## src/rtl/cmp_arbiter_pkg.sv

```systemverilog
// Shared defaults and helpers for the comparator arbiter and its grant logic.
package cmp_arbiter_pkg;

   localparam int N_REQ_DEF = 4;
   localparam int W_DEF     = 6;
   localparam int LAT_DEF   = 2;

   // Width of a requester index; never narrower than one bit.
   function automatic int idWidth(input int n);
      return (n <= 2) ? 1 : $clog2(n);
   endfunction

endpackage

```

## src/rtl/cmp_arbiter_rr.sv

```systemverilog
// Round-robin grant selection: scans from the pointer, returns a one-hot grant
// plus the pointer value to load when that grant is taken.
module rr_arbiter
   import cmp_arbiter_pkg::*;
#(
   parameter int N = 4
) (
   input  logic [N-1:0]            req,
   input  logic [idWidth(N)-1:0]   ptr,
   input  logic                    hold,
   output logic [N-1:0]            gnt,
   output logic                    gntValid,
   output logic [idWidth(N)-1:0]   gntId,
   output logic [idWidth(N)-1:0]   nextPtr
);

   localparam int IDW = idWidth(N);

   // First requester at or after the pointer wins; hold suppresses all grants.
   always_comb begin
      int idx;
      gnt      = '0;
      gntValid = 1'b0;
      gntId    = '0;
      nextPtr  = ptr;
      idx      = 0;
      if (!hold) begin
         for (int k = 0; k < N; k++) begin
            idx = (int'(ptr) + k) % N;
            if (!gntValid && req[idx]) begin
               gntValid = 1'b1;
               gnt[idx] = 1'b1;
               gntId    = IDW'(idx);
               nextPtr  = IDW'((idx + 1) % N);
            end
         end
      end
   end

endmodule

```

## src/rtl/cmp_arbiter.sv

```systemverilog
// Shares one external, pipelined comparator among N_REQ requesters. Grants are
// round-robin, operands are registered toward the comparator, and a valid/id
// shift pipeline tags each result with its owner LAT+1 cycles after the grant.
module cmp_arbiter
   import cmp_arbiter_pkg::*;
#(
   parameter int N_REQ = N_REQ_DEF,
   parameter int W     = W_DEF,
   parameter int LAT   = LAT_DEF
) (
   input  logic                        CLK,
   input  logic                        RST,
   input  logic [N_REQ-1:0]            req,
   input  logic [N_REQ*W-1:0]          a_in,
   input  logic [N_REQ*W-1:0]          b_in,
   input  logic [N_REQ-1:0]            s_in,
   input  logic                        hold,
   output logic [N_REQ-1:0]            gnt,
   output logic [W-1:0]                cmp_a,
   output logic [W-1:0]                cmp_b,
   output logic                        cmp_s,
   input  logic                        cmp_e,
   input  logic                        cmp_l,
   input  logic                        cmp_g,
   output logic                        rsp_valid,
   output logic [idWidth(N_REQ)-1:0]   rsp_id,
   output logic                        rsp_e,
   output logic                        rsp_l,
   output logic                        rsp_g,
   output logic                        busy
);

   localparam int IDW = idWidth(N_REQ);

   logic            rstDone;
   logic            blockGnt;
   logic [IDW-1:0]  ptr;
   logic [IDW-1:0]  nextPtr;
   logic [IDW-1:0]  gntId;
   logic            gntValid;
   logic [LAT:0]    vldPipe;
   logic [IDW-1:0]  idPipe [LAT+1];

   // No grants in the first cycle after reset release.
   assign blockGnt = hold | ~rstDone;

   rr_arbiter #(.N(N_REQ)) uArb (
      .req      (req),
      .ptr      (ptr),
      .hold     (blockGnt),
      .gnt      (gnt),
      .gntValid (gntValid),
      .gntId    (gntId),
      .nextPtr  (nextPtr)
   );

   // Marks that one full clock edge has passed since reset release.
   always_ff @(posedge CLK or negedge RST) begin
      if (!RST) rstDone <= 1'b0;
      else      rstDone <= 1'b1;
   end

   // Round-robin pointer advances only on a grant.
   always_ff @(posedge CLK or negedge RST) begin
      if (!RST)          ptr <= '0;
      else if (gntValid) ptr <= nextPtr;
   end

   // Granted requester's operands and mode are registered toward the comparator.
   always_ff @(posedge CLK or negedge RST) begin
      if (!RST) begin
         cmp_a <= '0;
         cmp_b <= '0;
         cmp_s <= 1'b0;
      end else if (gntValid) begin
         cmp_a <= a_in[int'(gntId)*W +: W];
         cmp_b <= b_in[int'(gntId)*W +: W];
         cmp_s <= s_in[gntId];
      end
   end

   // Valid/id shift line; stage LAT lines up with the comparator result.
   always_ff @(posedge CLK or negedge RST) begin
      if (!RST) begin
         vldPipe <= '0;
         for (int k = 0; k <= LAT; k++) idPipe[k] <= '0;
      end else begin
         vldPipe[0] <= gntValid;
         idPipe[0]  <= gntId;
         for (int k = 1; k <= LAT; k++) begin
            vldPipe[k] <= vldPipe[k-1];
            idPipe[k]  <= idPipe[k-1];
         end
      end
   end

   // Result flags and id are only visible alongside rsp_valid.
   always_comb begin
      rsp_valid = vldPipe[LAT];
      rsp_id    = rsp_valid ? idPipe[LAT] : '0;
      rsp_e     = cmp_e & rsp_valid;
      rsp_l     = cmp_l & rsp_valid;
      rsp_g     = cmp_g & rsp_valid;
      busy      = |vldPipe;
   end

endmodule

```

## config.mk

```make
export PLATFORM = ihp-sg13g2
export DESIGN_NAME = cmp_arbiter
export DESIGN_NICKNAME = d
export VERILOG_FILES = /design/src/rtl/cmp_arbiter_pkg.sv /design/src/rtl/cmp_arbiter_rr.sv /design/src/rtl/cmp_arbiter.sv
export SDC_FILE = /design/constraint.sdc
export NUM_CORES = 1
export LEC_CHECK = 0
export BUFFER_PORTS_ARGS = -buffer_cell sg13g2_buf_1
export CAP_MARGIN = 15
export CORE_MARGIN = 25
export CORE_UTILIZATION = 30
export CTS_BUF_LIST = sg13g2_buf_4 sg13g2_buf_8
export CTS_CLUSTER_DIAMETER = 40
export DETAILED_ROUTE_END_ITERATION = 8
export GPL_ROUTABILITY_DRIVEN = 0
export PLACE_DENSITY_LB_ADDON = 0.05
export SETUP_SLACK_MARGIN = 0.5
export SLEW_MARGIN = 20
export SYNTH_ARGS = -nofsm -noshare
export SYNTH_HDL_FRONTEND = slang
export SYNTH_HIERARCHICAL = 1
export SYNTH_SLANG_ARGS = --single-unit
```

## constraint.sdc

```tcl
create_clock -name CLK -period 1.2 [get_ports CLK]
set_input_delay 0.12 -clock CLK [delete_from_list [all_inputs] [get_ports CLK]]
set_output_delay 0.12 -clock CLK [all_outputs]
set_load 0.005 [all_outputs]
```

After elaboration in Yosys (flattened, before gate mapping)
Index checks and enable logic that the tools add are counted.

operators by class
  $add $sub $neg = 6
  multipliers = 1
  order comparisons = 9
  shifts and indexed selects = 2
  mux-type cells = 47
  bitwise logic cells = 12
  reductions and logical operators = 16

operators by type and width
  cell                                                                   number
  4-bit 2-to-1 mux                                                       8
  24-bit by 32-bit variable part select with 6-bit output                1
  24-bit by 6-bit variable part select with 6-bit output                 1
  1-bit 2-to-1 mux                                                       20
  2-bit 2-to-1 mux                                                       10
  3-bit by 4-bit < comparator with 1-bit output, second input constant   3
  4-bit bitwise OR                                                       3
  2-bit adder, second input constant                                     5
  1-bit binary-select mux with 2-bit select                              5
  3-bit by 1-bit >= comparator with 1-bit output, second input constant  3
  1-bit demux with 2-bit select                                          4
  1-bit logical AND                                                      7
  2-bit by 3-bit < comparator with 1-bit output, second input constant   2
  2-bit OR reduction                                                     3
  2-bit by 2-bit multiplier with 4-bit output, second input constant     1
  4-bit nonzero test                                                     1
  1-bit AND                                                              3
  1-bit AND, first input constant                                        3
  1-bit logical NOT                                                      3
  3-bit AND reduction                                                    1
  3-bit OR reduction                                                     1
  2-bit by 1-bit adder with 2-bit output, second input constant          1
  2-bit by 1-bit >= comparator with 1-bit output, second input constant  1
  1-bit NOT                                                              2
  1-bit bitwise OR                                                       1

storage, ports and cells
  register bits after elaboration = 25
  input port bits = 62
  output and inout bits = 24
  logic and storage cells = 102

Depth between registers and ports, before layout
Gate-level depths: netlist of run 1.

  word-level depth = 19
  mapped depth = 9
  depth with buffers taken out = 6

Modules after synthesis
Netlist of run 1, hierarchy kept.

modules (own cells, without submodules)
  module       instances  cells each  area each (µm²)  seq. area each (µm²)
  cmp_arbiter  1          109         2,383.6          1,224.7
  rr_arbiter   1          66          680.4            0.0

Worst setup path after synthesis of run 1
OpenSTA, ideal clock, no wires.

  kind = reg2reg
  start point = register ptr[1]
  end point = register cmp_a[2]
  library setup time = 0.126 ns
  arrival = 1.186 ns
  required time = 1.074 ns
  path slack = -0.113 ns
  cell stages (with the launch flop) = 9
  path buffers = 3
  clock period less this slack = 1.313 ns
  cells stage by stage = dfrbpq_1 buf_8 o21ai_1 a221oi_1 buf_16 buf_16 mux2_1 a22oi_1 o21ai_1

between the ends
  cells in the longest elaborated chain, start to end = 18
  elaborated cells between the ends (all ways) = 35
  those cells by class = 3 x add/sub; 1 x mul; 1 x shift; 24 x mux; 6 x reduce/logical

ends and longest elaborated chain
  what                                                                             line                  source
  start: declaration                                                               cmp_arbiter.sv:37     logic [IDW-1:0] ptr;
  start signal: assignment                                                         cmp_arbiter.sv:66     else if (gntValid) ptr <= nextPtr;
  branches (longest 14 deep; another with 2-bit by 1-bit adder with 2-bit output)  n/a
  2-bit 2-to-1 mux (*)                                                             cmp_arbiter_rr.sv:30  if (!gntValid && req[idx]) begin
  2-bit 2-to-1 mux (*)                                                             cmp_arbiter_rr.sv:27  if (!hold) begin
  net gntId[0]                                                                     cmp_arbiter.sv:39     logic [IDW-1:0] gntId;
  2-bit by 2-bit multiplier with 4-bit output (*)                                  cmp_arbiter.sv:76     cmp_a <= a_in[int'(gntId)*W +: W];
  24-bit by 32-bit variable part select with 6-bit output (*)                      cmp_arbiter.sv:76
  end signal: assignment                                                           cmp_arbiter.sv:76
  end: declaration                                                                 cmp_arbiter.sv:19     output logic [W-1:0] cmp_a,

Mark *: on every way through the listed nets, which the timed path passes. The select of a mux whose other input is x is not followed.
A chain may end at the register's enable or synchronous reset.

Worst setup path after layout of run 1
  start point = register ptr[1]
  end point = register ptr[0]

between the ends
  cells in the longest elaborated chain, start to end = 17
  elaborated cells between the ends (all ways) = 33
  those cells by class = 3 x add/sub; 22 x mux; 8 x reduce/logical

ends and longest elaborated chain
  what
  branches (longest 17 deep; another with 2-bit by 1-bit adder with 2-bit output)

Parallel ways; which one is timed is not known. The select of a mux whose other input is x is not followed.

==> reports/results.ini, run 1 <==
[sta]
rsz0062_at_grt = yes
drv_fanout = 0
timing.fmax_ghz = 0.800
fin_skew_ns = 0.00631
setup_tns_ns = -0.228
worst_pin_slew_ns = 0.214
fin_crit_ns = 1.25
setup_viol = 11
whs_ns = 0.199
fin_ws_ns = -0.0497
slew-limit-headroom_pct = 91.5
finalMaxSlewViolations = 0
fin_crit_sh_pct = 104
hold_viol_final = 0

[setup_path]
crit_fanout = 6
crit_chain = nor2b_2 > buf_1 > buf_1 > buf_1 > buf_1 > buf_1 > buf_1 > buf_1 > buf_1 > nand2b_1 > a221oi_1 > mux2_1
crit_type = register to register
critical-path-max-stage-delay_ns = 0.23
rr_worst_depth = 12
r2r_start = ptr[1]$_DFFE_PN0P_
crit_path_end_kind = register
critPathArrivalTime_ns = 1.33
required_ns = 1.28
crit_path_frequent_cell = buf_1
critPathSlowestCell = dfrbpq_2
worstSetupStartpointType = register
ff2ff_setup_slack_ns = -0.05
timing.rr.end = ptr[0]$_DFFE_PN0P_

[detailed_routing]
vias = 1652
drt-pass1-iter-count = 4
drt_iter0_drc = 89
drt.antenna.violating_nets = 0
drcViolationCount = 0
wirelength_um = 8200
wire_per_inst_um = 25.7
vias_per_cell = 5.18

[placed_design]
hpwl_um = 6870
placed_cell_area_um2 = 3770
port_buffers = 85
place_ws_ns = -0.127

[synthesis]
syn_inst = 175
ys_warn_count = 4
yosys.area.top_type = dfrbpq_1
synth_area_um2 = 3060
netlist.area_leader.share_pct = 40.0
synth_seq_area_share_pct = 40.0
ys_types = 23
ys.flop_type = dfrbpq_1
syn-mean-instance-area_um2 = 17.5
synth.area.top_cells = dfrbpq_1, mux2_1, o21ai_1
ys_seq_elements = 25
syn_nets = 237

[worst_hold_path]
hp-start = idPipe[2]$_DFF_PN0_
worst_hold_path.num_cells = 0
worstHoldEndpoint = idPipe[0]$_DFF_PN0_
hold_path_class = register to register

[power_and_ir_drop]
cellLeakagePower_nw = 375
powerDensity_nw_per_um2 = 634
max-vdd-ir-drop_mv = 3.35
finalPower_mw = 2.63

[global_route]
antenna_found_initial = 0
grt_pass1_vias = 1833
groute.usage.overall_pct = 4.92
grt.overflow.total = 0
grt_max_degree = 9
grt_pass1_wl_um = 12100

[clocking]
clk_pin_slew_worst_paths_ns = 0.05
cts_made_buffers = 5
htree_levels = 2
clkLatencyLatePin_ns = 0.20
hold_buffers = 0
cts_tree = built
clockBufferDepth = 2
cts_sinks = 25
cts_root_buf = buf_4

[die]
design.core.area_um2 = 9860
die_area_um2 = 22800
placementRows = 26
initial_utilization_pct = 31.1
tap_cells = 0
die_h_um = 151
die_x_um = 151
io_pins = 86

[cells_and_area]
syn2layout_area_growth_pct = 35.6
num_antenna_cells = 0
drive_gt1_share_pct = 16.9
fin_area_um2 = 4160
fin_nets = 380

[job]
cap_violations = 0

[run_status]
outcome = finished, violations left
violations = negative setup slack

-- cells in the final DEF (no fill, tap or decap), drive strengths merged --
cell    netlist  routed
a221oi        6       6
nor2b         8       8
a21o          2       2
buf          11     152
or3           1       1
nand2         4       4
a21oi         8       8
nor2          9       9
or2           3       3
o21ai        23      23
a22oi        14      14
and2          8       8
nand2b        3       3
dfrbpq       25      25
nor4          1       1
mux2         28      28
inv          20      23
tiehi         1       1
-- worst max-delay path, delay by kind of cell (launching register included) --
kind	cells	cell delay [ns]
buffers and inverters	8	0.49
flip-flops	1	0.23
AND/OR/NAND/NOR	2	0.13
AO/OA/AOI/OAI	1	0.16
multiplexers	1	0.12
-- logic make-up (layout without fill, tap and decap cells) --
kind of cell    Yosys count  in the layout  share of synthesized area, %
other cells               1              1                         0.237
buf+inv                  31            175                          14.3
compound gates           53             53                          17.8
flops                    25             25                          40.0
mux                      28             28                          16.9
simple gates             37             37                          10.7
-- per-layer routing --
layer   GRT usage (%)  vias to the layer above  routed length [um]
Metal5              0                        -                   0
Metal4              0                        0                  78
Metal3           8.31                       11                3980
Metal2           11.7                      723                4140
Metal1              -                      918                   -
-- flip-flops by register name (all words and copies together) (netlist names) --
register,count
ptr,2
cmp_a,6
cmp_s,1
vldPipe,3
cmp_b,6
rstDone,1
idPipe,6
-- cell usage after synthesis (3+ instances only) --
cell       n
a221oi_1   6
mux2_2     6
nand2b_1   3
or2_1      3
buf_8      6
inv_1     20
o21ai_1   23
nor2_1     8
mux2_1    22
and2_1     8
a22oi_1   14
nor2b_1    6
dfrbpq_1  25
nand2_1    4
buf_16     4
a21oi_1    8
-- power breakdown --
group	internal, mW	total [mW]	switching (mW)
sequential	1.35	1.41	0.0667
clock	0.162	0.348	0.186
combinational	0.472	0.873	0.401
total	1.98	2.63	0.653
-- cell type report --
cell class                      instances  area, um2
Clock inverter                          3       16.3
Clock buffer                            5       72.6
Sequential cell                        25       1230
Fill cell                             643       5700
Multi-Input combinational cell        118       1440
Tie cell                                1       7.26
Inverter                               20        122
Timing Repair Buffer                  147       1270
-- what timing repair did --
item | in CTS | in global routing
setup endpoints to repair | 28 | 28
resized for setup | 20 | 14
endpoints found under the hold margin | 0 | 0
pin swaps | 11 | 7
setup buffers | 13 | 5
gates cloned | 0 | 0
-- worst max path at each step --
stage	cells after the start	to	slack, ns	from
after detailed placement	9	cmp_b[2]$_DFFE_PN0P_	-0.13	req[1]
final	12	ptr[0]$_DFFE_PN0P_	-0.05	ptr[1]$_DFFE_PN0P_
after global placement	9	cmp_b[2]$_DFFE_PN0P_	-0.13	req[1]
after CTS	8	cmp_b[2]$_DFFE_PN0P_	-0.07	ptr[1]$_DFFE_PN0P_
after global routing	8	cmp_a[2]$_DFFE_PN0P_	-0.14	ptr[1]$_DFFE_PN0P_
after floorplan	8	cmp_a[2]$_DFFE_PN0P_	-0.07	rstDone$_DFF_PN0_
-- per-stage QoR --
stage,instances,utilization (%)
2_1_floorplan,175,-
3_3_place_gp,293,38.3
3_5_place_dp,293,38.3
4_1_cts,314,41.0
5_1_grt,319,42.2
6_report,319,42.2
Note: power is estimated with default switching activity, not from simulation.
==> run 2, diff against run 1 <==
--- a/config.mk
+++ b/config.mk
@@ -7,13 +7,13 @@
 export LEC_CHECK = 0
 export BUFFER_PORTS_ARGS = -buffer_cell sg13g2_buf_1
 export CAP_MARGIN = 15
-export CORE_MARGIN = 25
+export CORE_MARGIN = 18
 export CORE_UTILIZATION = 30
 export CTS_BUF_LIST = sg13g2_buf_4 sg13g2_buf_8
 export CTS_CLUSTER_DIAMETER = 40
 export DETAILED_ROUTE_END_ITERATION = 8
 export GPL_ROUTABILITY_DRIVEN = 0
-export PLACE_DENSITY_LB_ADDON = 0.05
+export PLACE_DENSITY = 0.6
 export SETUP_SLACK_MARGIN = 0.5
 export SLEW_MARGIN = 20
 export SYNTH_ARGS = -nofsm -noshare
==> reports/results.ini, run 2 (synthesis results as in run 1) <==
[run_status]
outcome = finished, violations left
violations = negative setup slack

[global_route]
metal4_usage_pct = 0
grt_pass1_wl_um = 11100
antenna_found_initial = 0
use_metal2_pct = 14.7
grtUsagemetal3_pct = 6.87
grt.overflow.total = 0
grt_max_degree = 9
grt-busiest-layer = Metal2
groute.usage.overall_pct = 5.14
grt_pass1_vias = 1735

[cells_and_area]
final_core_util_pct = 41.1
drive_gt1_share_pct = 15.6
largest_registers = cmp_a: 6 flops, cmp_b: 6 flops, idPipe: 6 flops
final_common_cell = buf_1
num_antenna_cells = 0
mostFrequentLayoutCells = buf_1, o21ai_1, inv_1, mux2_1, dfrbpq_1
fin_nets = 375
syn2layout_area_growth_pct = 33.0

[sta]
whs_ns = 0.194
hold_viol_final = 0
slew-limit-headroom_pct = 91.2
fin_crit_sh_pct = 104
timing.fmax_ghz = 0.801
fin_crit_ns = 1.25
fin_skew_ns = 0.00263
worst_pin_slew_ns = 0.221
rsz0062_at_grt = yes
setup_viol = 13
fin_ws_ns = -0.0483
drv_fanout = 0
finalMaxSlewViolations = 0

[clocking]
cts_root_buf = buf_4
hold_buffers = 0
cts_tree = built
htree_levels = 2
cts_sinks = 25
clk_pin_slew_worst_paths_ns = 0.05
clkLatencyLatePin_ns = 0.19
cts_made_buffers = 5
clockBufferDepth = 2

[detailed_routing]
vias_per_cell = 5.34
wire_per_inst_um = 22.4
drt.antenna.violating_nets = 0
vias = 1677
drcViolationCount = 0
drt_iter0_drc = 74
drt-pass1-iter-count = 4
wirelength_um = 7040

[worst_hold_path]
worst_hold_path.num_cells = 0
hold_path_class = register to register

[power_and_ir_drop]
swShare_pct = 23.8
powerDensity_nw_per_um2 = 644
p_clk_share_pct = 12.8
pwr-share-seq_pct = 53.5
p_int_mw = 2.00
finalPower_mw = 2.63
cellLeakagePower_nw = 384
max-vdd-ir-drop_mv = 5.32
p_comb_share_pct = 33.7
p_sw_uw = 625

[setup_path]
crit_type = register to register
crit_path_end_kind = register
required_ns = 1.28
crit_fanout = 8
worstSetupStartpointType = register
rr_worst_depth = 8
critPathArrivalTime_ns = 1.33

[die]
design.core.area_um2 = 9910
initial_utilization_pct = 30.9
io_pins = 86
die_area_um2 = 18800
die_x_um = 137
placementRows = 26
die_h_um = 137
tap_cells = 0

[placed_design]
hpwl_um = 5940
place_ws_ns = -0.169
port_buffers = 85

[job]
cap_violations = 0

[run 2: cell types whose count changed in the layout (fill, tap and decap cells not counted)]
| cell | change |
|---|---|
| buf_1 | -3 |
| nor2_1 | +1 |
| inv_8 | -1 |
| nor2_2 | -1 |
| inv_4 | +1 |
| buf_4 | +1 |
| nand2_1 | +2 |
| buf_16 | -2 |
| nand2_2 | -2 |
| buf_8 | +3 |
| buf_2 | -4 |
[run 2: area by class of cell]
| class | count | area [um2] |
|---|---|---|
| tie cells | 1 | 7.26 |
| fillers | 656 | 5830 |
| multi-input cells | 118 | 1430 |
| flip-flops and latches | 25 | 1230 |
| repair buffers | 142 | 1210 |
| clock buffers | 5 | 72.6 |
| inverters | 20 | 114 |
| clock inverters | 3 | 16.3 |
[run 2: worst paths after layout]
path                            slack, ns              endpoint                start
max in group asynchronous            0.68  cmp_b[4]$_DFFE_PN0P_                  RST
worst min register to register       0.19   idPipe[1]$_DFF_PN0_  idPipe[3]$_DFF_PN0_
worst max-delay path                -0.05  cmp_a[1]$_DFFE_PN0P_   ptr[1]$_DFFE_PN0P_
min in group asynchronous            0.23  cmp_a[1]$_DFFE_PN0P_                  RST
worst max register to register      -0.05  cmp_a[1]$_DFFE_PN0P_   ptr[1]$_DFFE_PN0P_
worst min-delay path                 0.19   idPipe[1]$_DFF_PN0_  idPipe[3]$_DFF_PN0_
[run 2: worst max-delay path: stages, from the launching register on]
cell	delay, ns
dfrbpq_2	0.21
and2_1	0.10
a21o_1	0.12
a221oi_1	0.11
buf_4	0.18
buf_8	0.09
mux2_2	0.17
a22oi_1	0.10
o21ai_1	0.06
[run 2: what timing repair did]
action                     in CTS  in global routing
setup endpoints to repair      28                 28
setup buffers                   8                  3
pin swaps                      10                  4
gates resized for setup        24                  8
[run 2: per-layer routing]
metal,wire [um],part of all wire (%)
Metal2,4310,61
Metal3,2570,37
Metal5,0,0
Metal4,154,2.2
[run 2: per-stage QoR]
step | cell area, um2 | TNS, ns | std cells
4_1_cts | 4020 | -0.332 | 311
5_1_grt | 4080 | -1.95 | 314
3_5_place_dp | 3760 | -1.85 | 295
2_1_floorplan | 3070 | -0.828 | 175
6_report | 4080 | -0.359 | 314
3_3_place_gp | 3760 | -1.49 | 295
[run 2: power groups by stage]
stage	Combinational (mW)	Sequential (mW)	Clock [mW]
finish	0.885	1.41	0.336
CTS	0.871	1.41	0.344
global route	0.978	1.42	0.377
detailed placement	0.765	1.42	0
floorplan	0.581	1.42	0
global placement	0.761	1.42	0
==> run 3, diff against run 2 <==
--- a/config.mk
+++ b/config.mk
@@ -13,8 +13,8 @@
 export CTS_CLUSTER_DIAMETER = 40
 export DETAILED_ROUTE_END_ITERATION = 8
 export GPL_ROUTABILITY_DRIVEN = 0
-export PLACE_DENSITY = 0.6
-export SETUP_SLACK_MARGIN = 0.5
+export PLACE_DENSITY = 0.52
+export SETUP_SLACK_MARGIN = 0.3
 export SLEW_MARGIN = 20
 export SYNTH_ARGS = -nofsm -noshare
 export SYNTH_HDL_FRONTEND = slang
==> constraint.sdc (replaced) <==
create_clock -name CLK -period 1.4 [get_ports CLK]
set_input_delay 0.14 -clock CLK [delete_from_list [all_inputs] [get_ports CLK]]
set_output_delay 0.14 -clock CLK [all_outputs]
set_load 0.005 [all_outputs]
==> reports/results.ini, run 3 (synthesis results as in run 1) <==
[setup_path]
r2r_start = ptr[1]$_DFFE_PN0P_
crit_fanout = 7
crit_chain = and2_1 > a21o_1 > a221oi_1 > buf_4 > buf_2 > mux2_2 > a22oi_1 > o21ai_1
critPathSlowestCell = dfrbpq_2
crit_type = register to register
critPathArrivalTime_ns = 1.31
timing.rr.end = cmp_a[1]$_DFFE_PN0P_
required_ns = 1.48
rr_worst_depth = 8
worstSetupStartpointType = register
worst-path-buf-inv = 2
critical-path-max-stage-delay_ns = 0.22
crit_path_end_kind = register
crit_family = compound AO/OA/AOI/OAI gates
cp_num_cells = 8
ff2ff_setup_slack_ns = 0.17

[detailed_routing]
drt.antenna.violating_nets = 0
vias_per_cell = 5.34
wire_per_inst_um = 24.5
drt_iter0_drc = 90
vias = 1538
drcViolationCount = 0
drt-pass1-iter-count = 4
wirelength_um = 7070

[cells_and_area]
layoutNonFillerInstCount = 288
final_common_cell = buf_1
mostFrequentLayoutCells = buf_1, inv_1, o21ai_1, dfrbpq_1, mux2_1
final_core_util_pct = 38.1
syn2layout_area_growth_pct = 23.3
drive_gt1_share_pct = 11.8
fin_nets = 349
largest_registers = cmp_a: 6 flops, cmp_b: 6 flops, idPipe: 6 flops
num_antenna_cells = 0

[sta]
hold_viol_final = 0
rsz0062_at_grt = yes
fin_crit_sh_pct = 87.5
slew-limit-headroom_pct = 90.4
setup_tns_ns = 0
fin_crit_ns = 1.23
fin_skew_ns = 0.00641
setup_viol = 0
finalMaxSlewViolations = 0
worst_pin_slew_ns = 0.240
timing.fmax_ghz = 0.816
drv_fanout = 0

[worst_hold_path]
hold_path_class = register to register
hp-start = idPipe[4]$_DFF_PN0_
worstHoldEndpoint = idPipe[2]$_DFF_PN0_
worst_hold_path.num_cells = 0

[die]
placementRows = 26
initial_utilization_pct = 30.9
die_area_um2 = 18800
io_pins = 86
die_x_um = 137
die_h_um = 137
tap_cells = 0
design.core.area_um2 = 9910

[power_and_ir_drop]
p_sw_uw = 514
p_clk_share_pct = 13.5
cellLeakagePower_nw = 397
p_comb_share_pct = 30.3
max-vdd-ir-drop_mv = 5.27
swShare_pct = 23.9
p_int_mw = 1.64
finalPower_mw = 2.15
pwr-share-seq_pct = 56.3
powerDensity_nw_per_um2 = 570

[clocking]
clk_pin_slew_worst_paths_ns = 0.05
hold_buffers = 0
clockBufferDepth = 2
clkLatencyLatePin_ns = 0.19
htree_levels = 2
cts_tree = built
cts_root_buf = buf_4
cts_made_buffers = 5
cts_sinks = 25

[global_route]
antenna_found_initial = 0
groute.usage.overall_pct = 5.16
grt.overflow.total = 0
grt_pass1_vias = 1647
grt_max_degree = 9
grt_pass1_wl_um = 11000

[run_status]
outcome = finished, final reports clean

[job]
cap_violations = 0

[placed_design]
port_buffers = 85
hpwl_um = 6070
dp.cells = 276

## run 3: power by group through the flow
| stage | Sequential [mW] | Combinational, mW | Clock, mW |
|---|---|---|---|
| 3_5_place_dp | 1.22 | 0.617 | 0 |
| 2_1_floorplan | 1.21 | 0.498 | 0 |
| 5_1_grt | 1.22 | 0.726 | 0.326 |
| 6_report | 1.21 | 0.652 | 0.290 |
| 3_3_place_gp | 1.22 | 0.616 | 0 |
| 4_1_cts | 1.21 | 0.640 | 0.300 |
## run 3: how the worst max path moves through the flow
stage                  startpoint                    to  slack [ns]
6_report       ptr[1]$_DFFE_PN0P_  cmp_a[1]$_DFFE_PN0P_        0.17
5_1_grt        ptr[1]$_DFFE_PN0P_  cmp_b[5]$_DFFE_PN0P_        0.08
2_1_floorplan                hold  cmp_a[2]$_DFFE_PN0P_        0.13
4_1_cts        ptr[1]$_DFFE_PN0P_  cmp_b[5]$_DFFE_PN0P_        0.15
3_3_place_gp               req[3]  cmp_b[5]$_DFFE_PN0P_        0.05
3_5_place_dp               req[1]  cmp_b[1]$_DFFE_PN0P_        0.04
## run 3: worst reg2reg max path, stage delays in order (launching register included)
cell	delay, ns
dfrbpq_2	0.22
and2_1	0.09
a21o_1	0.11
a221oi_1	0.09
buf_4	0.16
buf_2	0.10
mux2_2	0.17
a22oi_1	0.10
o21ai_1	0.06
## run 3: area by class of cell
class	instances	area, um2
clock buffer	5	72.6
clock inverter	3	16.3
fill	660	6130
inverter	20	109
multi-input combinational	118	1400
sequential	25	1230
tie	1	7.26
timing repair buffer	116	940
## run 3: what timing repair did
item                                    in CTS  in global routing
resized for setup                            5                  6
pin swaps                                    2                  5
endpoints found under the setup margin      17                 17
setup buffers                                2                  2
## run 3: per-layer routing
layer	vias to the layer above	global-route usage (%)	wire, um
Metal5	-	0	0
Metal4	0	0	102
Metal1	856	-	-
Metal3	22	7.02	2670
Metal2	660	14.6	4300
## run 3: metrics by stage
stage | worst slack [ns] | area, um2 | hold WS, ns
floorplan | 0.130 | 3070 | 0.184
global placement | 0.0478 | 3610 | 0.184
detailed placement | 0.0450 | 3610 | 0.186
CTS | 0.154 | 3730 | 0.199
global route | 0.0754 | 3780 | 0.206
finish | 0.175 | 3780 | 0.198
